$ cat src/rtl/rst_sequencer.sv
// Reset sequencer: synchronizes chip reset release, holds all domains in reset,
// then releases them one at a time in index order; software request re-runs it.
module rst_sequencer #(
  parameter int NUM_DOM     = 4,
  parameter int SYNC_STAGES = 2,
  parameter int HOLD_CYC    = 8,
  parameter int STEP_CYC    = 4,
  parameter int CNT_W       = 8
) (
  input  logic               clk,
  input  logic               rst_n,
  input  logic               sw_rst_req,
  output logic [NUM_DOM-1:0] dom_rst_n,
  output logic               rst_done,
  output logic               sw_rst_ack
);

  localparam int IDX_W = (NUM_DOM > 1) ? $clog2(NUM_DOM) : 1;

  localparam logic [1:0] ST_HOLD = 2'd0;
  localparam logic [1:0] ST_REL  = 2'd1;
  localparam logic [1:0] ST_DONE = 2'd2;

  localparam logic [CNT_W-1:0] HOLD_LAST = CNT_W'(HOLD_CYC - 1);
  localparam logic [CNT_W-1:0] STEP_LAST = CNT_W'(STEP_CYC - 1);
  localparam logic [IDX_W-1:0] IDX_LAST  = IDX_W'(NUM_DOM - 1);

  logic [SYNC_STAGES-1:0] sync_q;
  logic                   sync_rst_n;
  logic [1:0]             state_q, state_d;
  logic [CNT_W-1:0]       cnt_q, cnt_d;
  logic [IDX_W-1:0]       idx_q, idx_d;
  logic [NUM_DOM-1:0]     dom_q, dom_d;
  logic                   done_q, done_d;
  logic                   ack_q, ack_d;

  // Assert asynchronously, release only after the chain fills with ones.
  always_ff @(posedge clk or negedge rst_n) begin
    if (!rst_n) sync_q <= '0;
    else        sync_q <= {sync_q[SYNC_STAGES-2:0], 1'b1};
  end

  assign sync_rst_n = sync_q[SYNC_STAGES-1];

  always_comb begin
    state_d = state_q;
    cnt_d   = cnt_q;
    idx_d   = idx_q;
    dom_d   = dom_q;
    done_d  = done_q;
    ack_d   = 1'b0;
    if (sync_rst_n) begin
      case (state_q)
        ST_HOLD: begin
          if (cnt_q == HOLD_LAST) begin
            state_d = ST_REL;
            cnt_d   = '0;
          end else begin
            cnt_d = cnt_q + CNT_W'(1);
          end
        end
        ST_REL: begin
          if (cnt_q == STEP_LAST) begin
            cnt_d = '0;
            idx_d = idx_q + IDX_W'(1);
            for (int k = 0; k < NUM_DOM; k++)
              if (IDX_W'(k) == idx_q) dom_d[k] = 1'b1;
            if (idx_q == IDX_LAST) begin
              state_d = ST_DONE;
              done_d  = 1'b1;
              idx_d   = '0;
            end
          end else begin
            cnt_d = cnt_q + CNT_W'(1);
          end
        end
        ST_DONE: begin
          // Requests only count here; during sequencing they are dropped.
          if (sw_rst_req) begin
            state_d = ST_HOLD;
            cnt_d   = '0;
            idx_d   = '0;
            dom_d   = '0;
            done_d  = 1'b0;
            ack_d   = 1'b1;
          end
        end
        default: begin
          state_d = ST_HOLD;
          cnt_d   = '0;
          idx_d   = '0;
          dom_d   = '0;
          done_d  = 1'b0;
        end
      endcase
    end
  end

  always_ff @(posedge clk or negedge rst_n) begin
    if (!rst_n) begin
      state_q <= ST_HOLD;
      cnt_q   <= '0;
      idx_q   <= '0;
      dom_q   <= '0;
      done_q  <= 1'b0;
      ack_q   <= 1'b0;
    end else begin
      state_q <= state_d;
      cnt_q   <= cnt_d;
      idx_q   <= idx_d;
      dom_q   <= dom_d;
      done_q  <= done_d;
      ack_q   <= ack_d;
    end
  end

  assign dom_rst_n  = dom_q;
  assign rst_done   = done_q;
  assign sw_rst_ack = ack_q;

endmodule

$ cat config.mk
export PLATFORM = asap7
export DESIGN_NAME = rst_sequencer
export DESIGN_NICKNAME = d
export VERILOG_FILES = /design/src/rtl/rst_sequencer.sv
export SDC_FILE = /design/constraint.sdc
export NUM_CORES = 1
export LEC_CHECK = 0
export BUFFER_PORTS_ARGS = -buffer_cell BUFx3_ASAP7_75t_R
export CAP_MARGIN = 0
export CELL_PAD_IN_SITES_DETAIL_PLACEMENT = 0
export CELL_PAD_IN_SITES_GLOBAL_PLACEMENT = 1
export CORE_MARGIN = 1.5
export CORE_UTILIZATION = 30
export CORNER = TC
export CTS_CLUSTER_DIAMETER = 10
export DETAILED_ROUTE_END_ITERATION = 10
export GPL_TIMING_DRIVEN = 0
export PLACE_DENSITY = 0.64
export SYNTH_ARGS = -nofsm -noshare
export SYNTH_HDL_FRONTEND = slang
export SYNTH_SLANG_ARGS = --single-unit
$ cat constraint.sdc
# times in ps, capacitances in fF
create_clock -name clk -period 280 [get_ports clk]
set_input_delay 14 -clock clk [delete_from_list [all_inputs] [get_ports clk]]
set_output_delay 14 -clock clk [all_outputs]
set_load 5 [all_outputs]
==> results of run 1 <==
## Yosys cell counts, types with 2 or more instances
cell type	number	area share
AND3x1	3	0.017
OR3x1	3	0.017
NAND2x1	3	0.017
AO21x1	8	0.046
OAI22x1	3	0.029
AND5x1	2	0.015
OR5x1	5	0.038
AOI21x1	3	0.023
BUFx3	2	0.011
NOR2x1	3	0.017
AND4x1	2	0.013
BUFx2	3	0.014
OR4x1	3	0.020
OA21x2	6	0.040
DFFASRHQNx1	19	0.47
OA211x2	2	0.015
INVx1	16	0.046
AND2x2	2	0.011
OAI21x1	8	0.061
## per-layer routing
layer  up-vias  share of wire  global-route usage
M1         420              -                   -
M2         585           0.39              0.0785
M3          57           0.52              0.0756
M4          11          0.061             0.00968
M5           0          0.025              0.0138
M6           0              0                   0
M7           -              0                   0
## power breakdown
part           internal [W]   total, W  switching, W
clock             0.0000146  0.0000399     0.0000253
combinational     0.0000456   0.000101     0.0000556
sequential        0.0000955   0.000120     0.0000242
total              0.000156   0.000261      0.000105
## metrics by stage
step / worst slack (ps) / total power (W)
floorplan: 37.5 / 0.000204
global placement: 25.9 / 0.000221
detailed placement: 26.2 / 0.000222
CTS: 22.2 / 0.000262
global route: 14.3 / 0.000272
finish: 24.1 / 0.000261
## worst register-to-register path, stage by stage (launching register included)
cell	delay, ps
DFFASRHQNx1	80
AND5x1	61
NAND3x1	23
OR4x1	54
OAI22x1	19
## state kept, by name (all words and copies together) (netlist names)
| name | count |
|---|---|
| dom_rst_n | 4 |
| state_q | 2 |
| sw_rst_ack | 1 |
| cnt_q | 8 |
| sync_q | 2 |
| idx_q | 2 |
## path summary, 6_finish.rpt
| check | from | to | slack (ps) | depth (start not counted) |
|---|---|---|---|---|
| max in group asynchronous | rst_n | dom_rst_n[1] | 239 | 4 |
| hold / removal | sw_rst_req | sw_rst_ack | 15 | 4 |
| min in group asynchronous | rst_n | cnt_q[1] | 16 | 4 |
| setup / recovery | cnt_q[5] | dom_rst_n[2] | 24 | 4 |
| setup reg to reg | cnt_q[5] | dom_rst_n[2] | 24 | 4 |
| hold reg to reg | sync_q[0] | sync_q[1] | 45 | 1 |
## cells by family (layout without fill, tap and decap cells)
kind of cell    count (synthesis)  in the layout  share of synthesized area
xor+xnor                        1              1                     0.0105
simple gates                   28             28                      0.185
other cells                     1             20                    0.00286
compound gates                 33             33                      0.250
flops                          19             19                      0.471
buf+inv                        22             39                     0.0810
## layout make-up
type,instances,area [um2],area share
sequential,19,7.20,0.379
multi-input combinational,62,6.81,0.358
tap,52,1.52,0.0798
timing repair buffer,13,1.06,0.0560
tie,20,0.875,0.0460
inverter,16,0.700,0.0368
buffer,6,0.539,0.0284
clock buffer,4,0.292,0.0153
==> reports/summary.txt, run 1 <==
Hpwl dp: 201 um
Worst hold path class: input pin to flip-flop
Status: complete, no violations
RSZ-0062 raised after global routing: no
Most common cell after layout, fill and taps aside: TIEHIx1
Die ar.: 103 um2
Critical path required time: 308 ps
Fin util: 0.380
Fillers: 262
Vias per cell: 5.59
# hold bufs at CTS: 4
M4 routed wirelength: 17 um
Crit Path Class: flip-flop to flip-flop
Avg Cell Area, Syn: 0.147 um2
Clock transition at path regs: 33 ps
Clock Tree Root: BUFx2
Minimum clock period: 256 ps
Die height: 10.1 um
Async SR Flop Fraction: 1.00
TritonCTS Buffers: 3
Drt first pass iters: 2
Register area share after synthesis: 0.471
First-pass GRT wire length: 470 um
WP buf/inv: 0
Setup Skew: 3.30 ps
Critical path launch point type: flip-flop
TritonCTS clock tree: built
Dpl cell area: 18.3 um2
DR vias: 1073
Antenna Cells: 0
RePlAce Congestion: 0.480
Max rail drop VDD: 1.95 mV
Hold Vio Cnt, Final: 0
Synth cell types: 27
Vias in the first global route: 1022
Clk Latency, worst-skew pair: 46 ps
I/O pin total: 9
Post-CTS Setup Inserts: 0
Pleak: 12.1 nW
WL/cell: 1.46 um
Period utilisation layout: 0.914
Max-cap violation count: 0
Syn Inst Count: 104
# port buffers: 8
Core Area: 50.0 um2
Max incr delay on CP: 80 ps
Residual DRC count: 0
Slew @ Worst Pin: 83.1 ps
M3 wire len: 145 um
Die Wd: 10.1 um
Largest net degree at the start of global routing: 20
Fmax: 3910 MHz
Worst-path maximum fanout: 5
# rows: 26
Hold Worst Slack: 15.1 ps
Htree depth: 1
CTS Buffer Depth: 2
Yosys warns: 1
CP arrival: 284 ps
All-Layer GR Usage: 0.0367
Non-filler cells, final: 192
Synthesis-to-finish area growth: 24.2%
Max Slew Vio Count: 0
Cell family with most CP delay: simple AND/OR/NAND/NOR gates
Routed Wire Length: 280 um
Setup TNS: 0 ps
Antenna viol nets, final: 0
CP Capture Type: flip-flop
Synthesized area: 15.3 um2
Wire length on M2: 109 um
Final net count: 144
CTS sink count: 19
Critical-path top delay cell: DFFASRHQNx1
Most frequent cells in the layout: TIEHIx1, DFFASRHQNx1, INVx1
Finished layout cell area: 19.0 um2
Prevailing post-synth register cell: DFFASRHQNx1
P per Cell Area: 13700 nW/um2
Crit-path cells: AND5x1 > NAND3x1 > OR4x1 > OAI22x1
1st-iter DRT viols: 17
Placed Cells: 183
Remaining Overflow, GRT: 0
Final setup violation count: 0
Flops & latches, synth: 19
Relative slew slack: 0.740
Initial Util: 0.306
Post-CTS sizing: 0
Share of cells above drive strength 1: 0.271
Note: power is estimated with default switching activity, not from simulation.
==> run 2, diff against run 1 <==
==> constraint.sdc (replaced) <==
# times in ps, capacitances in fF
create_clock -name clk -period 280 [get_ports clk]
set_input_delay 28 -clock clk [delete_from_list [all_inputs] [get_ports clk]]
set_output_delay 28 -clock clk [all_outputs]
set_load 5 [all_outputs]
==> run 2 against run 1 <==
Net effect: setup slack lost 0.19 ps; clock power barely moved; design area fell by 0.77%; hold slack lost 2.8 ps; final cell count down 1.0%; non-clock buffer count fell by 2; combinational power about the same; flip-flop and latch count unchanged; critical path type unchanged; largest cell class unchanged.
==> reports/summary.txt, run 2 (synthesized netlist as in run 1, its figures left out) <==
Fillers: 259 (-1.1%)
Crit Path Class: flip-flop to flip-flop
CP Capture Type: flip-flop
Core Area: 50.0 um2 (unchanged)
# hold bufs at CTS: 3 (-1)
RePlAce Congestion: 0.480 (unchanged)
Largest net degree at the start of global routing: 20 (unchanged)
Antenna Cells: 0 (unchanged)
GRT M4 Usage: 0.00968 (unchanged)
Hpwl dp: 201 um (unchanged)
Pleak: 11.9 nW (-1.1%)
Period utilisation layout: 0.915 (about the same)
Most frequent cells in the layout: TIEHIx1, DFFASRHQNx1, INVx1
Share of cells above drive strength 1: 0.261 (-0.0106)
Critical-path top delay cell: DFFASRHQNx1
Worst-path maximum fanout: 5 (unchanged)
Status: complete, no violations
Synthesis-to-finish area growth: 23.3%
Htree depth: 1 (unchanged)
Minimum clock period: 256 ps (+0.189 ps)
Critical path required time: 308 ps (about the same)
WP buf/inv: 0 (unchanged)
WL/cell: 1.46 um (about the same)
M2 usage: 0.0781 (-0.000363)
Clock transition at path regs: 33 ps (about the same)
Place WS: 26.2 ps (unchanged)
Max rail drop VDD: 1.96 mV (+0.23%)
Initial Util: 0.306 (unchanged)
Residual DRC count: 0 (unchanged)
Drt first pass iters: 2 (unchanged)
Post-route setup slack: 23.9 ps (-0.189 ps)
CTS Buffer Depth: 2 (unchanged)
Multi-input logic area: 6.81 um2 (unchanged)
Setup TNS: 0 ps (unchanged)
M3 usage: 0.0756 (unchanged)
Vias per cell: 5.66 (+1.3%)
Die height: 10.1 um (unchanged)
Post-CTS sizing: 0 (unchanged)
Worst hold path class: input pin to flip-flop
Max-cap violation count: 0 (unchanged)
Global routing's busiest layer: M2
Routed Wire Length: 277 um (-1.1%)
Crit-path cells: AND5x1 > NAND3x1 > OR4x1 > OAI22x1
TritonCTS Buffers: 3 (unchanged)
Clk Latency, worst-skew pair: 46 ps (about the same)
Max incr delay on CP: 80 ps (about the same)
Post-CTS Setup Inserts: 0 (unchanged)
Die Wd: 10.1 um (unchanged)
All-Layer GR Usage: 0.0366 (-0.0000707)
Vias in the first global route: 1019 (-0.29%)
CP arrival: 284 ps (about the same)
Die ar.: 103 um2 (unchanged)
Most flop-heavy register: cnt_q
Slew @ Worst Pin: 83.1 ps (+0.0297 ps)
Antenna viol nets, final: 0 (unchanged)
First-pass GRT wire length: 469 um (-0.21%)
Clock Tree Root: BUFx2
# port buffers: 8 (unchanged)
Sequential standard cell area: 7.20 um2 (unchanged)
Cell family with most CP delay: simple AND/OR/NAND/NOR gates
Most common cell after layout, fill and taps aside: TIEHIx1
Critical path launch point type: flip-flop
1st-iter DRT viols: 25 (+8)
CTS sink count: 19 (unchanged)
P per Cell Area: 13800 nW/um2 (+0.57%)
Relative slew slack: 0.740 (about the same)
RSZ-0062 raised after global routing: no
Remaining Overflow, GRT: 0 (unchanged)
DR vias: 1076 (+0.28%)
# rows: 26 (unchanged)
Final net count: 142 (-1.4%)
Final setup violation count: 0 (unchanged)
Setup Skew: 3.31 ps (+0.0160 ps)
Hold Vio Cnt, Final: 0 (unchanged)
TritonCTS clock tree: built
Fmax: 3900 MHz (about the same)
Max Slew Vio Count: 0 (unchanged)
Max reg flops: 8 (unchanged)
I/O pin total: 9 (unchanged)
run 2: worst reg2reg max path, delay by kind of cell, from the launching register on:
family | cells | stage delay (ps)
and+or+nand+nor | 3 | 138
DFF | 1 | 80
AOI/OAI and AO/OA | 1 | 19
run 2: stage by stage:
step / utilization / total power [W] / hold slack [ps] / instance area [um2] / instances
6_report: 0.377 / 0.000260 / 12.4 / 18.9 / 190
5_1_grt: 0.377 / 0.000271 / 9.03 / 18.9 / 190
4_1_cts: 0.377 / 0.000262 / 11.7 / 18.9 / 190
3_5_place_dp: 0.367 / 0.000222 / 34.1 / 18.3 / 183
3_3_place_gp: 0.367 / 0.000221 / 33.9 / 18.3 / 183
2_1_floorplan: - / 0.000204 / 6.84 / 16.1 / 123
run 2: cell type report:
cell class	instances	share of cell area
Buffer	6	0.0286
Inverter	16	0.0371
Sequential cell	19	0.382
Tie cell	20	0.0464
Clock buffer	4	0.0155
Multi-Input combinational cell	62	0.361
Tap cell	52	0.0804
Timing Repair Buffer	11	0.0487
run 2: metal layers:
layer,vias up,part of all wire,wire [um]
M5,0,0.032,9
M4,11,0.061,17
M1,416,-,-
M7,-,0,0
M2,596,0.39,107
M3,53,0.52,143
M6,0,0,0
run 2: path summary, 6_finish.rpt:
check | end | startpoint | slack, ps | cells after the start
min reg2reg | sync_q[1] | sync_q[0] | 45 | 1
max reg2reg | dom_rst_n[2] | cnt_q[5] | 24 | 4
max | dom_rst_n[2] | cnt_q[5] | 24 | 4
min | sw_rst_ack | sw_rst_req | 12 | 3
max in group asynchronous | dom_rst_n[1] | rst_n | 241 | 3
min in group asynchronous | cnt_q[1] | rst_n | 14 | 3
run 2: power breakdown:
group	switching, W	internal [W]	total [W]
logic	0.0000554	0.0000452	0.000101
registers	0.0000242	0.0000955	0.000120
clock network	0.0000254	0.0000146	0.0000400
==> run 3, diff against run 2 <==
- ABC_AREA: default -> 1
- PLACE_DENSITY: 0.64 -> 0.65
==> run 3 against run 2 <==
Net effect: critical path depth increased by 2; die area rose by 6.3%; largest power group is now combinational cells; largest cell class is now multi-input combinational cells; register-to-register slack about the same; design area grew 9.3%; first-iteration DRC count rose by 12%; total power rose by 49%; setup slack improved by 0.94 ps; global-route usage shrank 0.34 points; sequential share of layout area shrank 3.2 points; area after synthesis is 9.0% higher.
==> reports/summary.txt, run 3 <==
Crit-path cells: NOR2x1 > NAND3x1 > INVx1 > NAND3x1 > XNOR2x2 > NOR2x1
CTS sink count: 19 (unchanged)
Prevailing post-synth register cell: DFFASRHQNx1
Fillers: 270 (+4.2%)
I/O pin total: 9 (unchanged)
Slew @ Worst Pin: 86.1 ps (+2.97 ps)
Synthesized area: 16.7 um2 (+9.0%)
Antenna viol nets, final: 0 (unchanged)
Syn Inst Count: 123 (+18%)
Cell family with most CP delay: simple AND/OR/NAND/NOR gates
RSZ-0062 raised after global routing: no
Htree depth: 1 (unchanged)
Most flop-heavy register: cnt_q
Synth cell types: 22 (-19%)
Hold Vio Cnt, Final: 0 (unchanged)
Clk Latency, worst-skew pair: 47 ps (about the same)
Residual DRC count: 0 (unchanged)
Max incr delay on CP: 76 ps (-4 ps)
Setup TNS: 0 ps (unchanged)
WL/cell: 1.29 um (-12%)
Die height: 10.5 um (+3.1%)
First-pass GRT wire length: 457 um (-2.6%)
Relative slew slack: 0.731 (-0.00927)
Critical path required time: 314 ps (+7 ps)
Share of cells above drive strength 1: 0.225 (-0.0359)
Most common cell after layout, fill and taps aside: INVx1
Routed Wire Length: 275 um (-0.72%)
Status: complete, no violations
Post-synth top area cell: DFFASRHQNx1
Max rail drop VDD: 3.30 mV (+69%)
GRT M4 Usage: 0.0179 (+0.00821)
Clock transition at path regs: 36 ps (+3 ps)
Most frequent cell after synthesis: INVx1
Vias in the first global route: 1004 (-1.5%)
Hold Worst Slack: 9.68 ps (-2.69 ps)
RePlAce Congestion: 0.491 (+2.2%)
Remaining Overflow, GRT: 0 (unchanged)
1st-iter DRT viols: 28 (+12%)
Non-filler cells, final: 214 (+13%)
Sequential standard cell area: 7.20 um2 (unchanged)
Pleak: 13.0 nW (+9.2%)
Worst-path maximum fanout: 4 (-1)
Largest net degree at the start of global routing: 20 (unchanged)
Place WS: 5.11 ps (-21.1 ps)
# rows: 27 (+3.8%)
Vias per cell: 5.16 (-8.8%)
M3 usage: 0.0662 (-0.00934)
Setup Skew: 5.96 ps (+2.65 ps)
Die ar.: 109 um2 (+6.3%)
Hpwl dp: 207 um (+3.0%)
Multi-input logic area: 8.12 um2 (+19%)
CP arrival: 290 ps (+6 ps)
Drt first pass iters: 4 (+2)
Max-cap violation count: 0 (unchanged)
CTS Buffer Depth: 2 (unchanged)
Post-route setup slack: 24.8 ps (+0.944 ps)
DR vias: 1105 (+2.7%)
Crit Path Class: flip-flop to flip-flop
Register area share after synthesis: 0.432 (-0.0387)
TritonCTS clock tree: built
Flops & latches, synth: 19 (unchanged)
Most frequent cells in the layout: INVx1, TIEHIx1, DFFASRHQNx1
Minimum clock period: 255 ps (-0.944 ps)
Post-CTS sizing: 0 (unchanged)
Synth top area cells: DFFASRHQNx1, NOR2x1, NAND2x1, NAND3x1, INVx1
Max Slew Vio Count: 0 (unchanged)
Global routing's busiest layer: M2
# port buffers: 8 (unchanged)
Worst hold path class: input pin to flip-flop
Final setup violation count: 0 (unchanged)
Final net count: 164 (+15%)
Placed Cells: 204 (+11%)
Period utilisation layout: 0.911 (-0.00337)
Critical-path top delay cell: DFFASRHQNx1
Max reg flops: 8 (unchanged)
Synthesis-to-finish area growth: 23.6%
Initial Util: 0.309 (+0.00336)
Avg Cell Area, Syn: 0.135 um2 (-7.9%)
P per Cell Area: 18800 nW/um2 (+36%)
Core Area: 53.9 um2 (+7.8%)
Fin util: 0.382 (+0.00525)
WP buf/inv: 1 (+1)
Yosys top cell area share: 0.432 (-0.0387)
Fmax: 3920 MHz (+0.37%)
Critical path launch point type: flip-flop
Async SR Flop Fraction: 1.00 (unchanged)
Yosys warns: 1 (unchanged)
All-Layer GR Usage: 0.0332 (-0.00340)
Clock Tree Root: BUFx2
Antenna Cells: 0 (unchanged)
M2 usage: 0.0689 (-0.00918)
TritonCTS Buffers: 3 (unchanged)
Top cells by count, synth: INVx1, DFFASRHQNx1, NOR2x1
CP Capture Type: flip-flop
Die Wd: 10.5 um (+3.1%)
## run 3: cell count changes in the layout (fill, tap and decap cells not counted), moves of 5 or more
| cell | before | now |
|---|---|---|
| INVx1 | 16 | 21 |
| NAND2x1 | 3 | 13 |
| NAND3x1 | 1 | 6 |
| NOR2x1 | 3 | 17 |
| OR5x1 | 5 | 0 |
## run 3: kinds of logic (layout without fill, tap and decap cells)
kind of cell           after synthesis  in the layout  share of synthesized area
buffers and inverters               25             43                     0.0779
other                                1             20                    0.00262
XOR/XNOR                             1              1                    0.00962
AND/OR/NAND/NOR                     56             56                      0.343
flip-flops                          19             19                      0.432
AO/OA/AOI/OAI                       21             21                      0.135
## run 3: timing repair
item	in CTS	in global routing
setup buffers	0	3
endpoints found under the hold margin	20	0
hold buffers	3	0
endpoints found under the setup margin	0	5
## run 3: path summary, 6_finish.rpt
path / end / slack, ps / startpoint / cells after the start
hold reg to reg: sync_q[1] / 46 / sync_q[0] / 1
setup reg to reg: cnt_q[6] / 25 / cnt_q[0] / 6
min in group asynchronous: cnt_q[5] / 16 / rst_n / 3
max in group asynchronous: sync_q[1] / 237 / rst_n / 3
hold / removal: sw_rst_ack / 10 / sw_rst_req / 3
setup / recovery: cnt_q[6] / 25 / cnt_q[0] / 6
## run 3: layout make-up
type / instances / share of cell area
Buffer: 2 / 0.0106
Clock buffer: 4 / 0.0142
Inverter: 23 / 0.0524
Multi-Input combinational cell: 78 / 0.394
Sequential cell: 19 / 0.350
Tap cell: 54 / 0.0764
Tie cell: 20 / 0.0425
Timing Repair Buffer: 14 / 0.0602
## run 3: power breakdown
group	switching (W)	leakage [nW]	total, W	internal, W
clock network	0.0000258	0.273	0.0000405	0.0000146
logic	0.000134	9.61	0.000219	0.0000850
registers	0.0000246	3.12	0.000127	0.000103
total	0.000185	13.0	0.000387	0.000202
## run 3: worst register-to-register path: stages (launching register included)
cell and delay, ps:
DFFASRHQNx1 76, NOR2x1 36, NAND3x1 32, INVx1 20, NAND3x1 26, XNOR2x2 42
NOR2x1 10
## run 3: per-layer routing
layer	routed length (um)	share of wire
M7	0	0
M6	0	0
M5	5	0.018
M4	21	0.076
M3	144	0.52
M2	103	0.37
## run 3: metrics by stage
stage	power [W]	cell area, um2
finish	0.000387	20.6
global route	0.000403	20.6
CTS	0.000378	20.3
detailed placement	0.000337	19.8
global placement	0.000335	19.8
floorplan	0.000304	17.5
